$ cat config.mk
export PLATFORM = asap7
export DESIGN_NAME = pla_sweep_sequencer
export DESIGN_NICKNAME = d
export VERILOG_FILES = /design/src/rtl/pla_sweep_pkg.sv /design/src/rtl/pla_settle_counter.sv /design/src/rtl/pla_sweep_sequencer.sv
export SDC_FILE = /design/constraint.sdc
export NUM_CORES = 1
export LEC_CHECK = 0
export ABC_CLOCK_PERIOD_IN_PS = 230
export BUFFER_PORTS_ARGS = -buffer_cell BUFx2_ASAP7_75t_R
export CORE_UTILIZATION = 55
export CORNER = BC
export CTS_BUF_LIST = BUFx8_ASAP7_75t_R
export CTS_CLUSTER_SIZE = 12
export DETAILED_ROUTE_END_ITERATION = 6
export GPL_TIMING_DRIVEN = 0
export MAX_ROUTING_LAYER = M5
export PLACE_DENSITY = 0.89
export SYNTH_ARGS = -nofsm -noshare
export SYNTH_HDL_FRONTEND = slang
export SYNTH_SLANG_ARGS = --single-unit
$ cat constraint.sdc
# times in ps, capacitances in fF
create_clock -name clk -period 230 [get_ports clk]
set_clock_uncertainty 20 [all_clocks]
set_input_delay 23 -clock clk [delete_from_list [all_inputs] [get_ports clk]]
set_output_delay 23 -clock clk [all_outputs]
set_load 1 [all_outputs]
$ cat src/rtl/pla_sweep_pkg.sv
// rtl/pla_sweep_pkg.sv - shared types and sizes for the PLA sweep sequencer
package pla_sweep_pkg;

    localparam int NUM_VECTORS = 16;
    localparam int IDX_W       = 4;
    localparam int CNT_W       = 5;

    typedef enum logic [1:0] {
        ST_IDLE   = 2'd0,
        ST_SETTLE = 2'd1,
        ST_SAMPLE = 2'd2,
        ST_DONE   = 2'd3
    } state_t;

endpackage

$ cat src/rtl/pla_settle_counter.sv
// rtl/pla_settle_counter.sv - per-vector settle timer with terminal-count flag
module pla_settle_counter #(
    parameter int SETTLE_CYCLES = 1
) (
    input  logic clk,
    input  logic rst_n,
    input  logic clear,
    input  logic enable,
    output logic expired
);

    localparam logic [3:0] TERMINAL = 4'(SETTLE_CYCLES - 1);

    logic [3:0] settle_cnt;

    always_ff @(posedge clk) begin
        if (!rst_n) begin
            settle_cnt <= '0;
        end else if (clear) begin
            settle_cnt <= '0;
        end else if (enable) begin
            settle_cnt <= settle_cnt + 4'd1;
        end
    end

    // Gated by enable so a held cycle on the terminal count does not advance the FSM.
    assign expired = enable && (settle_cnt == TERMINAL);

endmodule

$ cat src/rtl/pla_sweep_sequencer.sv
// rtl/pla_sweep_sequencer.sv - exhaustive 16-vector PLA sweep driver and truth-table collector
import pla_sweep_pkg::*;

module pla_sweep_sequencer #(
    parameter int SETTLE_CYCLES = 1
) (
    input  logic        clk,
    input  logic        rst_n,
    input  logic        start,
    input  logic        hold,
    input  logic        y_in,
    input  logic        z_in,
    output logic        a,
    output logic        b,
    output logic        c,
    output logic        d,
    output logic [15:0] y_table,
    output logic [15:0] z_table,
    output logic [4:0]  overlap_cnt,
    output logic        busy,
    output logic        done
);

    localparam logic [IDX_W-1:0] LAST_IDX = IDX_W'(NUM_VECTORS - 1);

    state_t           state;
    state_t           state_nxt;
    logic [IDX_W-1:0] index;
    logic             begin_sweep;
    logic             capture;
    logic             settle_clear;
    logic             settle_en;
    logic             settle_expired;

    pla_settle_counter #(
        .SETTLE_CYCLES(SETTLE_CYCLES)
    ) u_settle (
        .clk    (clk),
        .rst_n  (rst_n),
        .clear  (settle_clear),
        .enable (settle_en),
        .expired(settle_expired)
    );

    // Counter sits at zero outside SETTLE, so every entry into SETTLE starts fresh.
    assign settle_clear = (state != ST_SETTLE);
    assign settle_en    = (state == ST_SETTLE) && !hold;

    always_comb begin
        state_nxt   = state;
        begin_sweep = 1'b0;
        capture     = 1'b0;
        case (state)
            ST_IDLE, ST_DONE: begin
                if (start) begin
                    begin_sweep = 1'b1;
                    state_nxt   = ST_SETTLE;
                end
            end
            ST_SETTLE: begin
                if (settle_expired) begin
                    state_nxt = ST_SAMPLE;
                end
            end
            ST_SAMPLE: begin
                if (!hold) begin
                    capture   = 1'b1;
                    state_nxt = (index == LAST_IDX) ? ST_DONE : ST_SETTLE;
                end
            end
            default: begin
                state_nxt = ST_IDLE;
            end
        endcase
    end

    always_ff @(posedge clk) begin
        if (!rst_n) begin
            state       <= ST_IDLE;
            index       <= '0;
            y_table     <= '0;
            z_table     <= '0;
            overlap_cnt <= '0;
            busy        <= 1'b0;
            done        <= 1'b0;
        end else begin
            state <= state_nxt;
            busy  <= (state_nxt == ST_SETTLE) || (state_nxt == ST_SAMPLE);
            done  <= (state_nxt == ST_DONE);
            if (begin_sweep) begin
                index       <= '0;
                y_table     <= '0;
                z_table     <= '0;
                overlap_cnt <= '0;
            end else if (capture) begin
                y_table[index] <= y_in;
                z_table[index] <= z_in;
                if (y_in && z_in) begin
                    overlap_cnt <= overlap_cnt + CNT_W'(1);
                end
                // Index parks on the last vector so DONE keeps driving 1111.
                if (index != LAST_IDX) begin
                    index <= index + IDX_W'(1);
                end
            end
        end
    end

    assign {a, b, c, d} = index;

endmodule

==> impl_metrics.yaml, run 1 <==
grt:
  track_usage_pct: 10.4
  first_global_vias: 2166
  grt_first_pass_wirelength_um: 934
  grt_max_degree: 16
  grt_overflow: 0
detailed_routing:
  avgViaCountPerCell: 6.04
  drtIter0Drc: 42
  vias: 2229
  drc: 0
  ant_nets: 0
  routed_wl_um: 566
  wire_per_inst_um: 1.53
  first_pass_iters: 4
synth:
  yosysUniqueCellTypes: 29
  seq_area_frac_synth_pct: 44.2
  syn_nets: 260
  ys_seq_elements: 49
  yosys_warnings: 1
  avgSynthCellArea_sq_um: 0.127
  syn_inst: 254
  synth_area_sq_um: 32.3
critical_path:
  reg2regPathDepth: 6
  reg2reg_from: "index[2]"
  r2r_end: "busy"
  crit_arrival_ps: 208
  ff2ff_setup_slack_ps: 32
  path_class: "reg -> reg"
  required_ps: 240
  critPathLaunchType: "register"
  path_max_fanout: 7
  endpoint_kind: "register"
place:
  placed_cells_incl_taps: 358
  dpl.hpwl_um: 425
  gp_congestion: 0.563
  portBuffers: 48
  dpl-instance-area_sq_um: 37.5
clock_network:
  insertion_delay_ps: 37
  clk_pin_slew_ps: 14
  cts-htree-levels: 2
  cts_sinks: 49
  cts_buffers: 5
  cts_setup_buffers: 0
  cts_tree: "done"
  root_buffer: "BUFx8"
  cts_resized: 0
  cts_buffer_depth: 2
die:
  die_area_sq_um: 93.5
  initial_core_util_pct: 56.2
  die_x_um: 9.67
  num_io_pins: 49
  chipHeight_um: 9.67
  core_area_sq_um: 57.6
  rows: 28
hold_path:
  worstHoldPathCells: 4
  holdPathEnd: "u_settle.settle_cnt[1]"
  hp-class: "in -> reg"
  min_from: "hold"
layout:
  final_layout_size_suffix_gt1_share_pct: 44.7
  nFillCells: 316
  multi_input_area_sq_um: 14.5
  seq_area_sq_um: 14.3
  final_util_pct: 67.5
  layout_commonest_cell: "BUFx2"
  layout_common_cells: "BUFx2 (61), DFFHQNx1 (49), INVx1 (45)"
  fin_area_sq_um: 38.8
  diodes: 0
  fin_nets: 319
  final_cells: 369
  area_growth_pct: 20.1
timing:
  slew_headroom_pct: 87.2
  timing.setup.tns_ps: 0
  min_period_over_period_pct: 86.0
  tightest_slew_ps: 41.1
  fmaxAchievable_mhz: 5060
  maxSlewViolCount: 0
  fin_crit_ps: 198
  hold_viol_final: 0
  setup_violations: 0
  rsz0062_at_grt: "false"
power:
  ir_drop_v: 0.00407
  p_leak_nw: 25.5
  pwr_density_cell_mw_per_mm2: 15400
flow_run:
  cap_violations: 0
run_status:
  outcome: "complete, no violations"
## layout make-up
type,instances,share of cell area (%)
well taps,56,4.21
repair buffers,52,9.76
inverters,48,5.71
plain buffers,15,3.42
clock buffers,5,2.25
multi-input cells,142,37.4
clock inverters,2,0.488
flip-flops and latches,49,36.8
## registers in the layout, indices dropped and copies added, names as in the netlist
signal and flops:
busy 1, done 1, index 4, overlap_cnt 5, state 2, u_settle.settle_cnt 4
y_table 16, z_table 16
## layer usage
metal  GRT usage [%]  vias up  wire (um)
M7                 -        -          0
M6                 -        0          0
M5              3.26        0         27
M4              2.99       27         59
M3              15.6      120        261
M2              17.2     1147        217
M1                 -      935          -
## repair_timing
action,in CTS,in global routing
setup endpoints to repair,0,0
hold endpoints to repair,16,0
hold buffers,4,0
## Yosys cell counts, drive strengths merged
master	n	area, sq um
AOI211	2	0.350
AND2	7	0.612
AO22	1	0.131
DFFHQN	49	14.3
OR2	18	1.60
NOR2	1	0.0875
OR4	1	0.102
NAND3	1	0.160
OA211	30	3.50
AOI21	1	0.117
BUF	15	1.33
OR5	5	0.583
OAI21	7	0.816
NAND2	37	3.24
OA21	2	0.204
INV	48	2.22
OR3	8	0.714
AND5	2	0.233
AND3	14	1.24
XNOR2	1	0.175
XOR2	4	0.642
## metrics by stage
| step | setup WS (ps) | total power (W) | hold slack, ps |
|---|---|---|---|
| global placement | 32.1 | 0.000388 | 21.0 |
| floorplan | 37.0 | 0.000378 | 2.46 |
| CTS | 34.5 | 0.000598 | 1.81 |
| finish | 32.2 | 0.000597 | 1.52 |
| detailed placement | 31.4 | 0.000388 | 21.2 |
| global route | 29.4 | 0.000608 | 2.55 |
## where the power goes
group / total (W) / switching [W] / internal, W
Clock: 0.000218 / 0.000112 / 0.000105
Sequential: 0.000328 / 0.00000178 / 0.000326
Combinational: 0.0000516 / 0.0000286 / 0.0000230
Total: 0.000597 / 0.000143 / 0.000454
## how the worst max path moves through the flow
stage               slack, ps     start              to
floorplan                  37  state[0]  overlap_cnt[4]
global placement           32  state[0]      y_table[8]
detailed placement         31  state[0]      y_table[8]
CTS                        35  index[2]            busy
global route               29  index[2]            busy
finish                     32  index[2]            busy
## kinds of logic (layout without fill, tap and decap cells)
family          Yosys count  in the layout  share of synthesized area (%)
simple gates             94             94                           26.5
buf+inv                  63            122                           11.0
flops                    49             49                           44.2
compound gates           43             43                           15.8
xor+xnor                  5              5                           2.52
## worst max-delay path, cell delays in order, from the launching register on
cell and delay, ps:
DFFHQNx1 39, BUFx6f 18, OR4x1 31, NAND3x1 15, AO22x1 24, XOR2x2 28
AND2x2 14
Power figures use the tool's default switching activity.
==> run 2, diff against run 1 <==
--- a/config.mk
+++ b/config.mk
@@ -12,7 +12,6 @@
 export CTS_BUF_LIST = BUFx8_ASAP7_75t_R
 export CTS_CLUSTER_SIZE = 12
 export DETAILED_ROUTE_END_ITERATION = 6
-export GPL_TIMING_DRIVEN = 0
 export MAX_ROUTING_LAYER = M5
 export PLACE_DENSITY = 0.89
 export SYNTH_ARGS = -nofsm -noshare
==> run 2 against run 1 <==
Non-clock buffer count fell by 7. Final area fell by 1.4%. Clock power up 5%. Via count rose by 1.8%. Combinational power is 10% lower. Core utilization is 0.94 points lower. Critical path depth is 3 lower. Largest cell class unchanged. Largest power group unchanged. Clock-buffer cell count is 1 higher. Fmax shrank 3.2%. Die area is the same. Highest routed layer unchanged. Sequential cell count unchanged. Register-to-register slack got worse by 6 ps.
==> impl_metrics.yaml, run 2 (synthesis results as in run 1) <==
critical_path:
  crit_arrival_ps: 220
  critPathLaunchType: "register"
  path_max_fanout: 40
  path_class: "reg -> reg"
  endpoint_kind: "register"
  slowest_stage: "DFFHQNx1"
  required_ps: 246
  crit_path_cell_trace: "XOR2x2, OA21x2, OA211x2"
  max_stage_delay_ps: 52
grt:
  grt_overflow: 0
  grt_max_degree: 41
  grt_first_pass_wirelength_um: 931
  first_global_vias: 2159
  track_usage_pct: 10.3
clock_network:
  cts-htree-levels: 2
  clk_pin_slew_ps: 14
  cts_hold_buffers: 5
  cts_resized: 0
  root_buffer: "BUFx8"
  cts_sinks: 49
  cts_tree: "done"
  cts_setup_buffers: 0
  insertion_delay_ps: 38
  cts_buffer_depth: 2
  cts_buffers: 5
timing:
  rsz0062_at_grt: "false"
  maxSlewViolCount: 0
  fin_crit_ps: 204
  hold_viol_final: 0
  slew_headroom_pct: 71.2
  min_period_over_period_pct: 88.8
  holdWs_ps: 6.40
  timing.setup.tns_ps: 0
  fmaxAchievable_mhz: 4900
  tightest_slew_ps: 92.3
  setup_violations: 0
detailed_routing:
  drt-m2-wl_um: 213
  routed_wl_um: 571
  ant_nets: 0
  drtIter0Drc: 35
  wire_per_inst_um: 1.57
  drc: 0
  first_pass_iters: 4
  wl_m4_um: 56
  dr_wl_m3_um: 275
  vias: 2270
  avgViaCountPerCell: 6.25
power:
  cell_internal_pwr_w: 0.000468
  ir_drop_v: 0.00393
  pwr_density_cell_mw_per_mm2: 15800
  switching_share_pct: 22.6
  seqPwrFrac_pct: 54.5
  p_leak_nw: 24.9
  comb_power_share_pct: 7.7
  p_sw_w: 0.000137
  p_clk_share_pct: 37.9
die:
  chipHeight_um: 9.67
  die_x_um: 9.67
  die_area_sq_um: 93.5
  rows: 28
  core_area_sq_um: 57.6
  num_io_pins: 49
  initial_core_util_pct: 56.2
layout:
  diodes: 0
  layout_commonest_cell: "BUFx2"
  final_layout_size_suffix_gt1_share_pct: 43.3
  layout_common_cells: "BUFx2 (53), DFFHQNx1 (49), INVx1 (46)"
  area_growth_pct: 18.4
  top_regs: "y_table (16), z_table (16), overlap_cnt (5)"
  fin_nets: 312
place:
  dpl.hpwl_um: 412
  gp_congestion: 0.550
  portBuffers: 48
flow_run:
  cap_violations: 0
run_status:
  outcome: "complete, no violations"
hold_path:
  hp-class: "in -> reg"
[run 2: cell count changes in the layout (fill, tap and decap cells not counted), sizes merged]
cell / before / now
BUF: 72 / 66
[run 2: through the flow]
step,utilization [%],power [W],instances,worst slack [ps],instance area (sq um)
3_3_place_gp,63.9,0.000384,350,29.5,36.8
6_report,66.5,0.000605,363,25.7,38.3
2_1_floorplan,-,0.000378,254,37.0,32.3
3_5_place_dp,63.9,0.000384,350,26.6,36.8
4_1_cts,66.5,0.000604,363,31.4,38.3
5_1_grt,66.5,0.000614,363,19.9,38.3
[run 2: final timing paths]
kind	from	end	slack (ps)	depth (start not counted)
setup reg to reg	state[1]	z_table[4]	26	3
hold / removal	rst_n	done	6	4
setup / recovery	state[1]	z_table[4]	26	3
hold reg to reg	y_table[11]	y_table[11]	25	2
[run 2: critical path, delay by kind of cell (launching register included)]
family / cells / cell delay, ps
AO/OA/AOI/OAI: 2 / 92
flip-flops: 1 / 52
XOR/XNOR: 1 / 28
[run 2: cell type report]
type / instances / area, sq um
sequential: 49 / 14.3
clock buffer: 6 / 1.05
timing repair buffer: 60 / 4.48
tap: 56 / 1.63
inverter: 48 / 2.22
multi-input combinational: 142 / 14.5
clock inverter: 2 / 0.117
fill: 299 / 19.3
[run 2: layer usage]
layer	vias to the layer above	GRT usage (%)	share of wire (%)
M6	0	-	0
M2	1183	15.9	37
M4	29	3.04	9.8
M7	-	-	0
M1	922	-	-
M5	0	3.22	4.4
M3	136	16.2	48
[run 2: power groups by stage]
| stage | registers (W) | logic (W) | clock network (W) |
|---|---|---|---|
| after floorplan | 0.000339 | 0.0000394 | 0 |
| after global placement | 0.000340 | 0.0000435 | 0 |
| after detailed placement | 0.000340 | 0.0000440 | 0 |
| after CTS | 0.000330 | 0.0000461 | 0.000228 |
| after global routing | 0.000330 | 0.0000481 | 0.000236 |
| final | 0.000330 | 0.0000463 | 0.000229 |
==> run 3, diff against run 2 <==
--- a/config.mk
+++ b/config.mk
@@ -12,7 +12,6 @@
 export CTS_BUF_LIST = BUFx8_ASAP7_75t_R
 export CTS_CLUSTER_SIZE = 12
 export DETAILED_ROUTE_END_ITERATION = 6
-export MAX_ROUTING_LAYER = M5
 export PLACE_DENSITY = 0.89
 export SYNTH_ARGS = -nofsm -noshare
 export SYNTH_HDL_FRONTEND = slang
==> run 3 against run 2 <==
Total power grew 2.3%. Hold slack lost 1.4 ps. Setup slack lost 1.7 ps. Clock-buffer cell count grew 1. First-iteration DRC count shrank 23%. Fmax shrank 0.82%. Global-route usage shrank 2.7 points. Combinational power shrank 0.9%. Clock power grew 6%. Sequential share of layout area shrank 0.11 points. Largest power group unchanged.
==> impl_metrics.yaml, run 3 (synthesis results as in run 1) <==
critical_path:
  critPathLaunchType: "register"
  path_max_fanout: 40
  required_ps: 246
  crit_arrival_ps: 222
  endpoint_kind: "register"
  path_class: "reg -> reg"
clock_network:
  cts_buffer_depth: 2
  cts_tree: "done"
  cts_buffers: 5
  clk_pin_slew_ps: 14
  root_buffer: "BUFx8"
  cts_setup_buffers: 0
  cts-htree-levels: 2
  cts_resized: 0
  cts_sinks: 49
  insertion_delay_ps: 37
  cts_hold_buffers: 5
timing:
  fin_crit_ps: 206
  fmaxAchievable_mhz: 4860
  maxSlewViolCount: 0
  rsz0062_at_grt: "false"
  tightest_slew_ps: 98.7
  slew_headroom_pct: 69.2
  holdWs_ps: 5.02
  timing.setup.tns_ps: 0
  setup_violations: 0
  hold_viol_final: 0
  min_period_over_period_pct: 89.5
power:
  ir_drop_v: 0.00366
  p_leak_nw: 25.0
  pwr_density_cell_mw_per_mm2: 16100
  power_w: 0.000619
grt:
  grt_first_pass_wirelength_um: 901
  grt_overflow: 0
  first_global_vias: 2080
  grt_max_degree: 41
  track_usage_pct: 7.56
die:
  die_area_sq_um: 93.5
  initial_core_util_pct: 56.2
  core_area_sq_um: 57.6
  die_x_um: 9.67
  chipHeight_um: 9.67
  num_io_pins: 49
  rows: 28
layout:
  fin_nets: 312
  top_regs: "y_table (16), z_table (16), overlap_cnt (5)"
  layout_common_cells: "BUFx2 (53), DFFHQNx1 (49), INVx1 (45)"
  nFillCells: 288
  seq_area_sq_um: 14.3
  diodes: 0
  multi_input_area_sq_um: 14.5
  fin_area_sq_um: 38.4
  layout_commonest_cell: "BUFx2"
  area_growth_pct: 18.8
  final_layout_size_suffix_gt1_share_pct: 43.6
detailed_routing:
  first_pass_iters: 3
  wire_per_inst_um: 1.50
  avgViaCountPerCell: 6.22
  drtIter0Drc: 27
  vias: 2259
  ant_nets: 0
  drc: 0
  routed_wl_um: 543
flow_run:
  cap_violations: 0
run_status:
  outcome: "complete, no violations"
hold_path:
  hp-class: "in -> reg"
place:
  dpl.hpwl_um: 403
  dpl-instance-area_sq_um: 36.8
  gp_congestion: 0.495
  portBuffers: 48
==> run 3: metrics by stage <==
stage          setup WS [ps]  utilization [%]  cells
3_3_place_gp            29.0             63.9    350
5_1_grt                 19.9             66.7    363
4_1_cts                 30.9             66.7    363
6_report                24.0             66.7    363
2_1_floorplan           37.0                -    254
3_5_place_dp            27.7             63.9    350
==> run 3: cell type report <==
cell class                      instances  area share [%]
Clock buffer                            7            3.19
Multi-Input combinational cell        142            37.8
Timing Repair Buffer                   60            11.7
Inverter                               48            5.77
Clock inverter                          1           0.152
Sequential cell                        49            37.2
Tap cell                               56            4.25
==> run 3: critical path, stage by stage, from the launching register on <==
cell and delay (ps):
DFFHQNx1 52, XOR2x2 27, OA21x2 40, OA211x2 51
==> run 3: path summary, 6_finish.rpt <==
kind | slack (ps) | cells past startpoint | from | endpoint
max | 24 | 3 | state[1] | z_table[7]
min | 5 | 4 | rst_n | done
max reg2reg | 24 | 3 | state[1] | z_table[7]
min reg2reg | 25 | 2 | y_table[11] | y_table[11]
==> run 3: report_power, final <==
group	internal, W	switching (W)	leakage, nW
Sequential	0.000326	0.00000342	8.07
Combinational	0.0000203	0.0000256	15.9
Clock	0.000139	0.000104	1.10
Total	0.000485	0.000133	25.0
==> run 3: routing by layer <==
metal  up-vias  wire, um  global-route usage [%]  share of wire (%)
M3         126       248                    14.2                 46
M2        1180       214                    16.9                 39
M4          30        61                    3.58                 11
M6           0         0                       0                  0
M1         923         -                       -                  -
M7           -         0                       0                  0
M5           0        19                    2.27                3.5
